===== config.mk =====
export PLATFORM = ihp-sg13g2
export DESIGN_NAME = mem_access_unit_flat
export DESIGN_NICKNAME = d
export VERILOG_FILES = /design/src/rtl/mem_access_unit_if.sv /design/src/rtl/mem_access_unit.sv /design/src/flat_wrapper.sv
export SDC_FILE = /design/constraint.sdc
export NUM_CORES = 1
export LEC_CHECK = 0
export BUFFER_PORTS_ARGS = -buffer_cell sg13g2_buf_2
export CAP_MARGIN = 25
export CORE_ASPECT_RATIO = 0.75
export CORE_MARGIN = 25
export CORE_UTILIZATION = 25
export CTS_BUF_LIST = sg13g2_buf_4 sg13g2_buf_8
export CTS_CLUSTER_DIAMETER = 100
export DETAILED_ROUTE_END_ITERATION = 8
export GPL_TIMING_DRIVEN = 0
export PLACE_DENSITY = 0.47
export SYNTH_ARGS = -nofsm -noshare
export SYNTH_HDL_FRONTEND = slang
export SYNTH_SLANG_ARGS = --single-unit

===== constraint.sdc =====
create_clock -name CLK -period 1.8 [get_ports CLK]
set_input_delay 0.09 -clock CLK [delete_from_list [all_inputs] [get_ports CLK]]
set_output_delay 0.09 -clock CLK [all_outputs]
set_load 0.02 [all_outputs]

===== src/rtl/mem_access_unit_if.sv =====
// Bus bundle between the memory-stage controller, the EX/MEM register,
// the data cache and the MEM/WB register.
interface mem_access_unit_if #(
    parameter int unsigned CNT_W = 32
);
    logic             dREN_EX_MEM;
    logic             dWEN_EX_MEM;
    logic             datomic_EX_MEM;
    logic [31:0]      result_EX_MEM;
    logic [31:0]      dmemstore_EX_MEM;
    logic             stall_ext;
    logic             dhit;
    logic [31:0]      dmemload;
    logic             ccinv;
    logic [31:0]      ccsnoopaddr;
    logic             dmemREN;
    logic             dmemWEN;
    logic [31:0]      dmemaddr;
    logic [31:0]      dmemstore;
    logic [31:0]      dmemload_MEM;
    logic             stall_mem;
    logic             enable_MEM_WB;
    logic             flush_MEM_WB;
    logic             link_valid;
    logic [31:0]      link_addr;
    logic [CNT_W-1:0] mem_stall_cnt;

    modport slave (
        input  dREN_EX_MEM, dWEN_EX_MEM, datomic_EX_MEM, result_EX_MEM,
               dmemstore_EX_MEM, stall_ext, dhit, dmemload, ccinv, ccsnoopaddr,
        output dmemREN, dmemWEN, dmemaddr, dmemstore, dmemload_MEM, stall_mem,
               enable_MEM_WB, flush_MEM_WB, link_valid, link_addr, mem_stall_cnt
    );

    modport master (
        output dREN_EX_MEM, dWEN_EX_MEM, datomic_EX_MEM, result_EX_MEM,
               dmemstore_EX_MEM, stall_ext, dhit, dmemload, ccinv, ccsnoopaddr,
        input  dmemREN, dmemWEN, dmemaddr, dmemstore, dmemload_MEM, stall_mem,
               enable_MEM_WB, flush_MEM_WB, link_valid, link_addr, mem_stall_cnt
    );
endinterface


===== src/rtl/mem_access_unit.sv =====
// Memory-stage controller: issues cache requests until dhit, manages MEM/WB
// enable/flush and the upstream freeze, and owns the LL/SC link register.
module mem_access_unit #(
    parameter int unsigned CNT_W = 32
) (
    input logic              CLK,
    input logic              RST,
    mem_access_unit_if.slave bus
);
    typedef enum logic [1:0] {IDLE, WAIT, HOLD} state_t;

    state_t           r_state;
    logic             r_link_valid;
    logic [31:0]      r_link_addr;
    logic [31:0]      r_hold;
    logic [CNT_W-1:0] r_cnt;

    logic        w_active;
    logic        w_link_hit;
    logic        w_snoop_hit;
    logic        w_sc;
    logic        w_sc_ok;
    logic        w_sc_fail;
    logic        w_req;
    logic        w_miss;
    logic        w_done;
    logic        w_link_set;
    logic        w_link_clr;
    logic [31:0] w_data;
    logic        w_unused;

    always_comb begin
        w_active    = (r_state != HOLD);
        w_link_hit  = r_link_valid & (bus.result_EX_MEM[31:2] == r_link_addr[31:2]);
        w_snoop_hit = bus.ccinv & (bus.ccsnoopaddr[31:2] == r_link_addr[31:2]);
        w_sc        = bus.dWEN_EX_MEM & bus.datomic_EX_MEM;
        w_sc_ok     = w_sc & w_link_hit;
        w_sc_fail   = w_sc & ~w_sc_ok;
        w_req       = (bus.dREN_EX_MEM | bus.dWEN_EX_MEM) & ~w_sc_fail;
        w_miss      = w_active & w_req & ~bus.dhit;
        w_done      = w_active & w_req & bus.dhit;
        w_link_set  = w_done & bus.dREN_EX_MEM & ~bus.dWEN_EX_MEM & bus.datomic_EX_MEM;
        // A failed SC never reaches the cache, so it retires the link on its own.
        w_link_clr  = (w_done & bus.dWEN_EX_MEM & (bus.datomic_EX_MEM | w_link_hit))
                    | (w_active & w_sc_fail)
                    | w_snoop_hit;
        w_data      = '0;
        if (bus.dWEN_EX_MEM) begin
            w_data = {31'b0, w_sc_ok};
        end else if (bus.dREN_EX_MEM && bus.dhit) begin
            w_data = bus.dmemload;
        end
    end

    assign w_unused = ^bus.ccsnoopaddr[1:0];

    assign bus.dmemaddr      = bus.result_EX_MEM;
    assign bus.dmemstore     = bus.dmemstore_EX_MEM;
    assign bus.dmemREN       = ~RST & w_active & w_req & ~bus.dWEN_EX_MEM;
    assign bus.dmemWEN       = ~RST & w_active & w_req & bus.dWEN_EX_MEM;
    assign bus.stall_mem     = ~RST & w_miss;
    assign bus.flush_MEM_WB  = ~RST & w_miss;
    assign bus.enable_MEM_WB = ~RST & (w_miss | ~bus.stall_ext);
    assign bus.dmemload_MEM  = RST ? '0 : ((r_state == HOLD) ? r_hold : w_data);
    assign bus.link_valid    = r_link_valid;
    assign bus.link_addr     = r_link_addr;
    assign bus.mem_stall_cnt = r_cnt;

    always_ff @(posedge CLK) begin
        if (RST) begin
            r_state      <= IDLE;
            r_link_valid <= 1'b0;
            r_link_addr  <= '0;
            r_hold       <= '0;
            r_cnt        <= '0;
        end else begin
            assert (!(bus.dREN_EX_MEM && bus.dWEN_EX_MEM));

            if (w_miss && !(&r_cnt)) begin
                r_cnt <= r_cnt + 1'b1;
            end

            if (w_link_set) begin
                r_link_valid <= 1'b1;
                r_link_addr  <= bus.result_EX_MEM;
            end else if (w_link_clr) begin
                r_link_valid <= 1'b0;
            end

            case (r_state)
                IDLE, WAIT: begin
                    if (w_done) begin
                        if (bus.stall_ext) begin
                            r_hold  <= w_data;
                            r_state <= HOLD;
                        end else begin
                            r_state <= IDLE;
                        end
                    end else if (w_miss) begin
                        r_state <= WAIT;
                    end else begin
                        r_state <= IDLE;
                    end
                end
                HOLD: begin
                    if (!bus.stall_ext) begin
                        r_state <= IDLE;
                    end
                end
                default: r_state <= IDLE;
            endcase
        end
    end
endmodule


===== src/flat_wrapper.sv =====
// flat-port wrapper written by rule: the top's interface ports become plain ports
module mem_access_unit_flat 
#(
    parameter int unsigned CNT_W = 32
)
  (CLK, RST, bus_dREN_EX_MEM, bus_dWEN_EX_MEM, bus_datomic_EX_MEM, bus_result_EX_MEM, bus_dmemstore_EX_MEM, bus_stall_ext, bus_dhit, bus_dmemload, bus_ccinv, bus_ccsnoopaddr, bus_dmemREN, bus_dmemWEN, bus_dmemaddr, bus_dmemstore, bus_dmemload_MEM, bus_stall_mem, bus_enable_MEM_WB, bus_flush_MEM_WB, bus_link_valid, bus_link_addr, bus_mem_stall_cnt);
  mem_access_unit_if #(.CNT_W(CNT_W)) bus_i ();
  input logic CLK;
  input logic RST;
  input wire logic [$bits(bus_i.dREN_EX_MEM)-1:0] bus_dREN_EX_MEM;
  input wire logic [$bits(bus_i.dWEN_EX_MEM)-1:0] bus_dWEN_EX_MEM;
  input wire logic [$bits(bus_i.datomic_EX_MEM)-1:0] bus_datomic_EX_MEM;
  input wire logic [$bits(bus_i.result_EX_MEM)-1:0] bus_result_EX_MEM;
  input wire logic [$bits(bus_i.dmemstore_EX_MEM)-1:0] bus_dmemstore_EX_MEM;
  input wire logic [$bits(bus_i.stall_ext)-1:0] bus_stall_ext;
  input wire logic [$bits(bus_i.dhit)-1:0] bus_dhit;
  input wire logic [$bits(bus_i.dmemload)-1:0] bus_dmemload;
  input wire logic [$bits(bus_i.ccinv)-1:0] bus_ccinv;
  input wire logic [$bits(bus_i.ccsnoopaddr)-1:0] bus_ccsnoopaddr;
  output wire logic [$bits(bus_i.dmemREN)-1:0] bus_dmemREN;
  output wire logic [$bits(bus_i.dmemWEN)-1:0] bus_dmemWEN;
  output wire logic [$bits(bus_i.dmemaddr)-1:0] bus_dmemaddr;
  output wire logic [$bits(bus_i.dmemstore)-1:0] bus_dmemstore;
  output wire logic [$bits(bus_i.dmemload_MEM)-1:0] bus_dmemload_MEM;
  output wire logic [$bits(bus_i.stall_mem)-1:0] bus_stall_mem;
  output wire logic [$bits(bus_i.enable_MEM_WB)-1:0] bus_enable_MEM_WB;
  output wire logic [$bits(bus_i.flush_MEM_WB)-1:0] bus_flush_MEM_WB;
  output wire logic [$bits(bus_i.link_valid)-1:0] bus_link_valid;
  output wire logic [$bits(bus_i.link_addr)-1:0] bus_link_addr;
  output wire logic [$bits(bus_i.mem_stall_cnt)-1:0] bus_mem_stall_cnt;
  assign bus_i.dREN_EX_MEM = bus_dREN_EX_MEM;
  assign bus_i.dWEN_EX_MEM = bus_dWEN_EX_MEM;
  assign bus_i.datomic_EX_MEM = bus_datomic_EX_MEM;
  assign bus_i.result_EX_MEM = bus_result_EX_MEM;
  assign bus_i.dmemstore_EX_MEM = bus_dmemstore_EX_MEM;
  assign bus_i.stall_ext = bus_stall_ext;
  assign bus_i.dhit = bus_dhit;
  assign bus_i.dmemload = bus_dmemload;
  assign bus_i.ccinv = bus_ccinv;
  assign bus_i.ccsnoopaddr = bus_ccsnoopaddr;
  assign bus_dmemREN = bus_i.dmemREN;
  assign bus_dmemWEN = bus_i.dmemWEN;
  assign bus_dmemaddr = bus_i.dmemaddr;
  assign bus_dmemstore = bus_i.dmemstore;
  assign bus_dmemload_MEM = bus_i.dmemload_MEM;
  assign bus_stall_mem = bus_i.stall_mem;
  assign bus_enable_MEM_WB = bus_i.enable_MEM_WB;
  assign bus_flush_MEM_WB = bus_i.flush_MEM_WB;
  assign bus_link_valid = bus_i.link_valid;
  assign bus_link_addr = bus_i.link_addr;
  assign bus_mem_stall_cnt = bus_i.mem_stall_cnt;
  mem_access_unit #(.CNT_W(CNT_W)) u_core (.CLK(CLK), .RST(RST), .bus(bus_i));
endmodule

==> flow_metrics.tcl <==
set metrics [dict create \
    htree_num_levels 4 \
    final_count_of_negative_setup_slack_endpoints 0 \
    r2r_slack_ns 0.04 \
    finalNetCount 1413 \
    worst_setup_hold_path_clk_slew_ns 0.04 \
    syn_area_per_cell_sq_um 14.4 \
    cap_violations 0 \
    grt_overflow_total 0 \
    vdd.ir_drop.worst_v 0.00903 \
    tritoncts_clock_tree "done" \
    filler_cell_count 3152 \
    pre_antenna_drt_iters 4 \
    fin_worst_skew_ns 0.00465 \
    stdcell_area_sq_mm 0.0165 \
    layout_cells_excl_fill 1288 \
    clk-insertion-delay-late_ns 0.24 \
    metal3RoutedLength_um 21100 \
    final-hold-violation-count 0 \
    finalCoreUtilization 0.357 \
    setup_slack_ns 0.00638 \
    grt_antenna_before_repair 0 \
    detail_route.wl_per_cell_um 33.2 \
    report.power.total_mw 5.04 \
    clock_path_buffers 2 \
    fanout_violations 1 \
    post_drt_via_cell_ratio 5.30 \
    outcome "finished with violations" \
    period_needed_ns 1.79 \
    die_width_um 299 \
    clock-root-buffer "buf_8" \
    final.setup.tns_ns 0 \
    floorplan.initialDensity 0.253 \
    drt-total-wl_um 42700 \
    worst_setup_path_start_kind "flop" \
    number_of_i_o_port_buffers 265 \
    setup.worst_path.end_class "output pin" \
    hpwlAfterDp_um 35900 \
    worst-setup-path-type "flop to output pin" \
    max_slew.worst_pin.slew_ns 0.334 \
    required_ns 1.71 \
    drc_errors 0 \
    period_share 0.996 \
    r2r-end "u_core.bus.mem_stall_cnt[21]" \
    num_rows 49 \
    pin_count_of_the_biggest_net_entering_global_routing 17 \
    clockPowerShare 0.267 \
    fraction_of_final_layout_cells_sized_beyond_drive_strength_1 0.284 \
    pwr_density_cell_mw_per_mm2 306 \
    min-delay-start "bus_result_EX_MEM[15]" \
    violations "fanout limit" \
    seq_area_sq_mm 0.00489 \
    globalRouteTotalUtil 0.0778 \
    synth_cell_types 33 \
    gp_routability_congestion 0.590 \
    power.leakage_nw 1900 \
    switching_power_mw 1.04 \
    timing.hold.ws_ns 0.0291 \
    multi_input_comb_area_sq_mm 0.00579 \
    area_growth_from_synthesis_to_layout_pct 41.3 \
    worst_r2r_path_depth 11 \
    clock_sinks 99 \
    postSynthCellCount 806 \
    wl_metal2_um 21300 \
    cell_type_contributing_the_most_total_cell_area_after_synthesis "dfrbpq_1" \
    intPower_mw 4.00 \
    io_pins 302 \
    synth_register_bits 99 \
    critPathMaxFanout 5 \
    die_h_um 237 \
    dpl.cell_count 1227 \
    arrival_time_reported_for_the_critical_path_endpoint_ns 1.70 \
    yosys_warn_count 1 \
    post_placement_worst_setup_slack_ns -0.562 \
    pwr-share-comb 0.132 \
    setup.worst_path.start "u_core.bus.link_addr[13]" \
    total_number_of_tap_cells 0 \
    num_antenna_cells 0 \
    total_placed_instance_area_sq_mm 0.0152 \
    total_number_of_vias 6820 \
    min_to "u_core.bus.link_addr[15]" \
    hold_path.class "input port to flop" \
    dr.first_iter.drc_count 306 \
    metal4WireLength_um 251 \
    grt_setup_unrepaired "true" \
    ant_nets 0 \
    swShare 0.206 \
    pwr-share-seq 0.600 \
    tritoncts.num_buffers 17 \
    worst_hold_path.num_cells 3 \
    achievable-frequency_mhz 558 \
    critical_path.reg2reg.startpoint "u_core.bus.link_addr[13]" \
    area_fraction_of_the_dominant_cell_type_after_synthesis 0.417 \
    grt_pass1_wl_um 59700 \
    max_transition_margin 0.867 \
    core_area_sq_mm 0.0461 \
    synth.yosys.seq_area_share 0.417 \
    grt_pass1_vias 7318 \
    timing_max_transition_violations_final 0 \
    mappedNetlistArea_sq_mm 0.0116 \
    ys_top_cells_by_area "dfrbpq_1 42%, a21oi_1 8.1%, buf_1 7.3%" \
    overall_die_area_sq_mm 0.0709 \
]
==> sequential cells by signal, summed over array words and instances (netlist names) <==
name,flops
u_core.bus.mem_stall_cnt,32
u_core.bus.link_addr,32
u_core.r_hold,32
u_core.r_state,2
u_core.bus.link_valid,1
==> per-layer routing <==
metal,vias to the layer above,share of wire,global-route usage
Metal4,0,0.0059,0
Metal3,56,0.49,0.142
Metal2,3114,0.50,0.172
Metal1,3650,-,-
Metal5,-,0,0
==> worst max path at each step <==
stage                                        end  cells after the start
floorplan                          bus_stall_mem                      8
global placement    u_core.bus.mem_stall_cnt[20]                      8
detailed placement                   bus_dmemWEN                     10
CTS                                bus_stall_mem                     11
global route                         bus_dmemWEN                      9
finish                               bus_dmemWEN                      9
==> critical path: stages, from the launching register on <==
cell and delay, ns:
dfrbpq_2 0.21, xnor2_1 0.11, nand4_1 0.23, nor4_2 0.25, a21oi_2 0.12, buf_8 0.11, buf_8 0.08, buf_8 0.07
nor4_2 0.13, buf_2 0.15
==> cells in the mapped netlist <==
master / count
nand3_1: 36
inv_1: 18
buf_8: 2
nor4_1: 11
or3_1: 2
xnor2_1: 49
a22oi_1: 1
xor2_1: 11
or2_1: 2
tiehi: 1
dfrbpq_1: 99
nor4_2: 5
nand3b_1: 4
a21oi_1: 104
a221oi_1: 1
nor2_1: 36
nor3_1: 22
buf_2: 8
mux2_1: 27
buf_4: 6
buf_1: 117
and3_1: 6
or4_1: 1
o21ai_1: 37
and4_1: 6
a21o_1: 3
nor2b_1: 21
nor2_2: 1
nand2b_1: 1
and2_1: 5
nand4_1: 53
nor3_2: 1
nand2_1: 109
==> what timing repair did <==
action | in CTS | in global routing
endpoints found under the hold margin | 0 | 1
pin swaps | 15 | 36
setup buffers | 25 | 18
resized for setup | 46 | 56
hold buffers | 0 | 1
endpoints found under the setup margin | 68 | 82
==> power by group through the flow <==
| stage | Clock [mW] | Sequential [mW] | Combinational, mW |
|---|---|---|---|
| final | 1.35 | 3.03 | 0.665 |
| after global routing | 1.46 | 3.02 | 0.725 |
| after CTS | 1.38 | 3.02 | 0.643 |
| after detailed placement | 0 | 3.06 | 0.607 |
| after global placement | 0 | 3.06 | 0.574 |
| after floorplan | 0 | 3.06 | 0.291 |
==> cell families after synthesis <==
| kind of cell | count (synthesis) | synth area share |
|---|---|---|
| flops | 99 | 0.417 |
| mux | 27 | 0.0421 |
| buf+inv | 151 | 0.0991 |
| compound gates | 146 | 0.115 |
| other cells | 1 | 0.000623 |
| simple gates | 322 | 0.252 |
| xor+xnor | 60 | 0.0748 |
==> cell usage in the layout, fill, tap and decap left out, drive strengths merged, types with 31 or more instances in the layout <==
cell    instances
a21oi         104
buf           503
dfrbpq         99
inv            31
nand2         109
nand3          36
nand4          53
nor2           37
o21ai          37
tiehi          99
xnor2          49
==> area by class of cell <==
type                    instances  share of cell area
clock buffers                  17              0.0244
clock inverters                13             0.00430
multi-input cells             555               0.352
tie cells                      99              0.0437
flip-flops and latches         99               0.297
inverters                      18             0.00595
repair buffers                356               0.203
plain buffers                 131              0.0701
No activity file was read; power rests on OpenSTA's default activity.
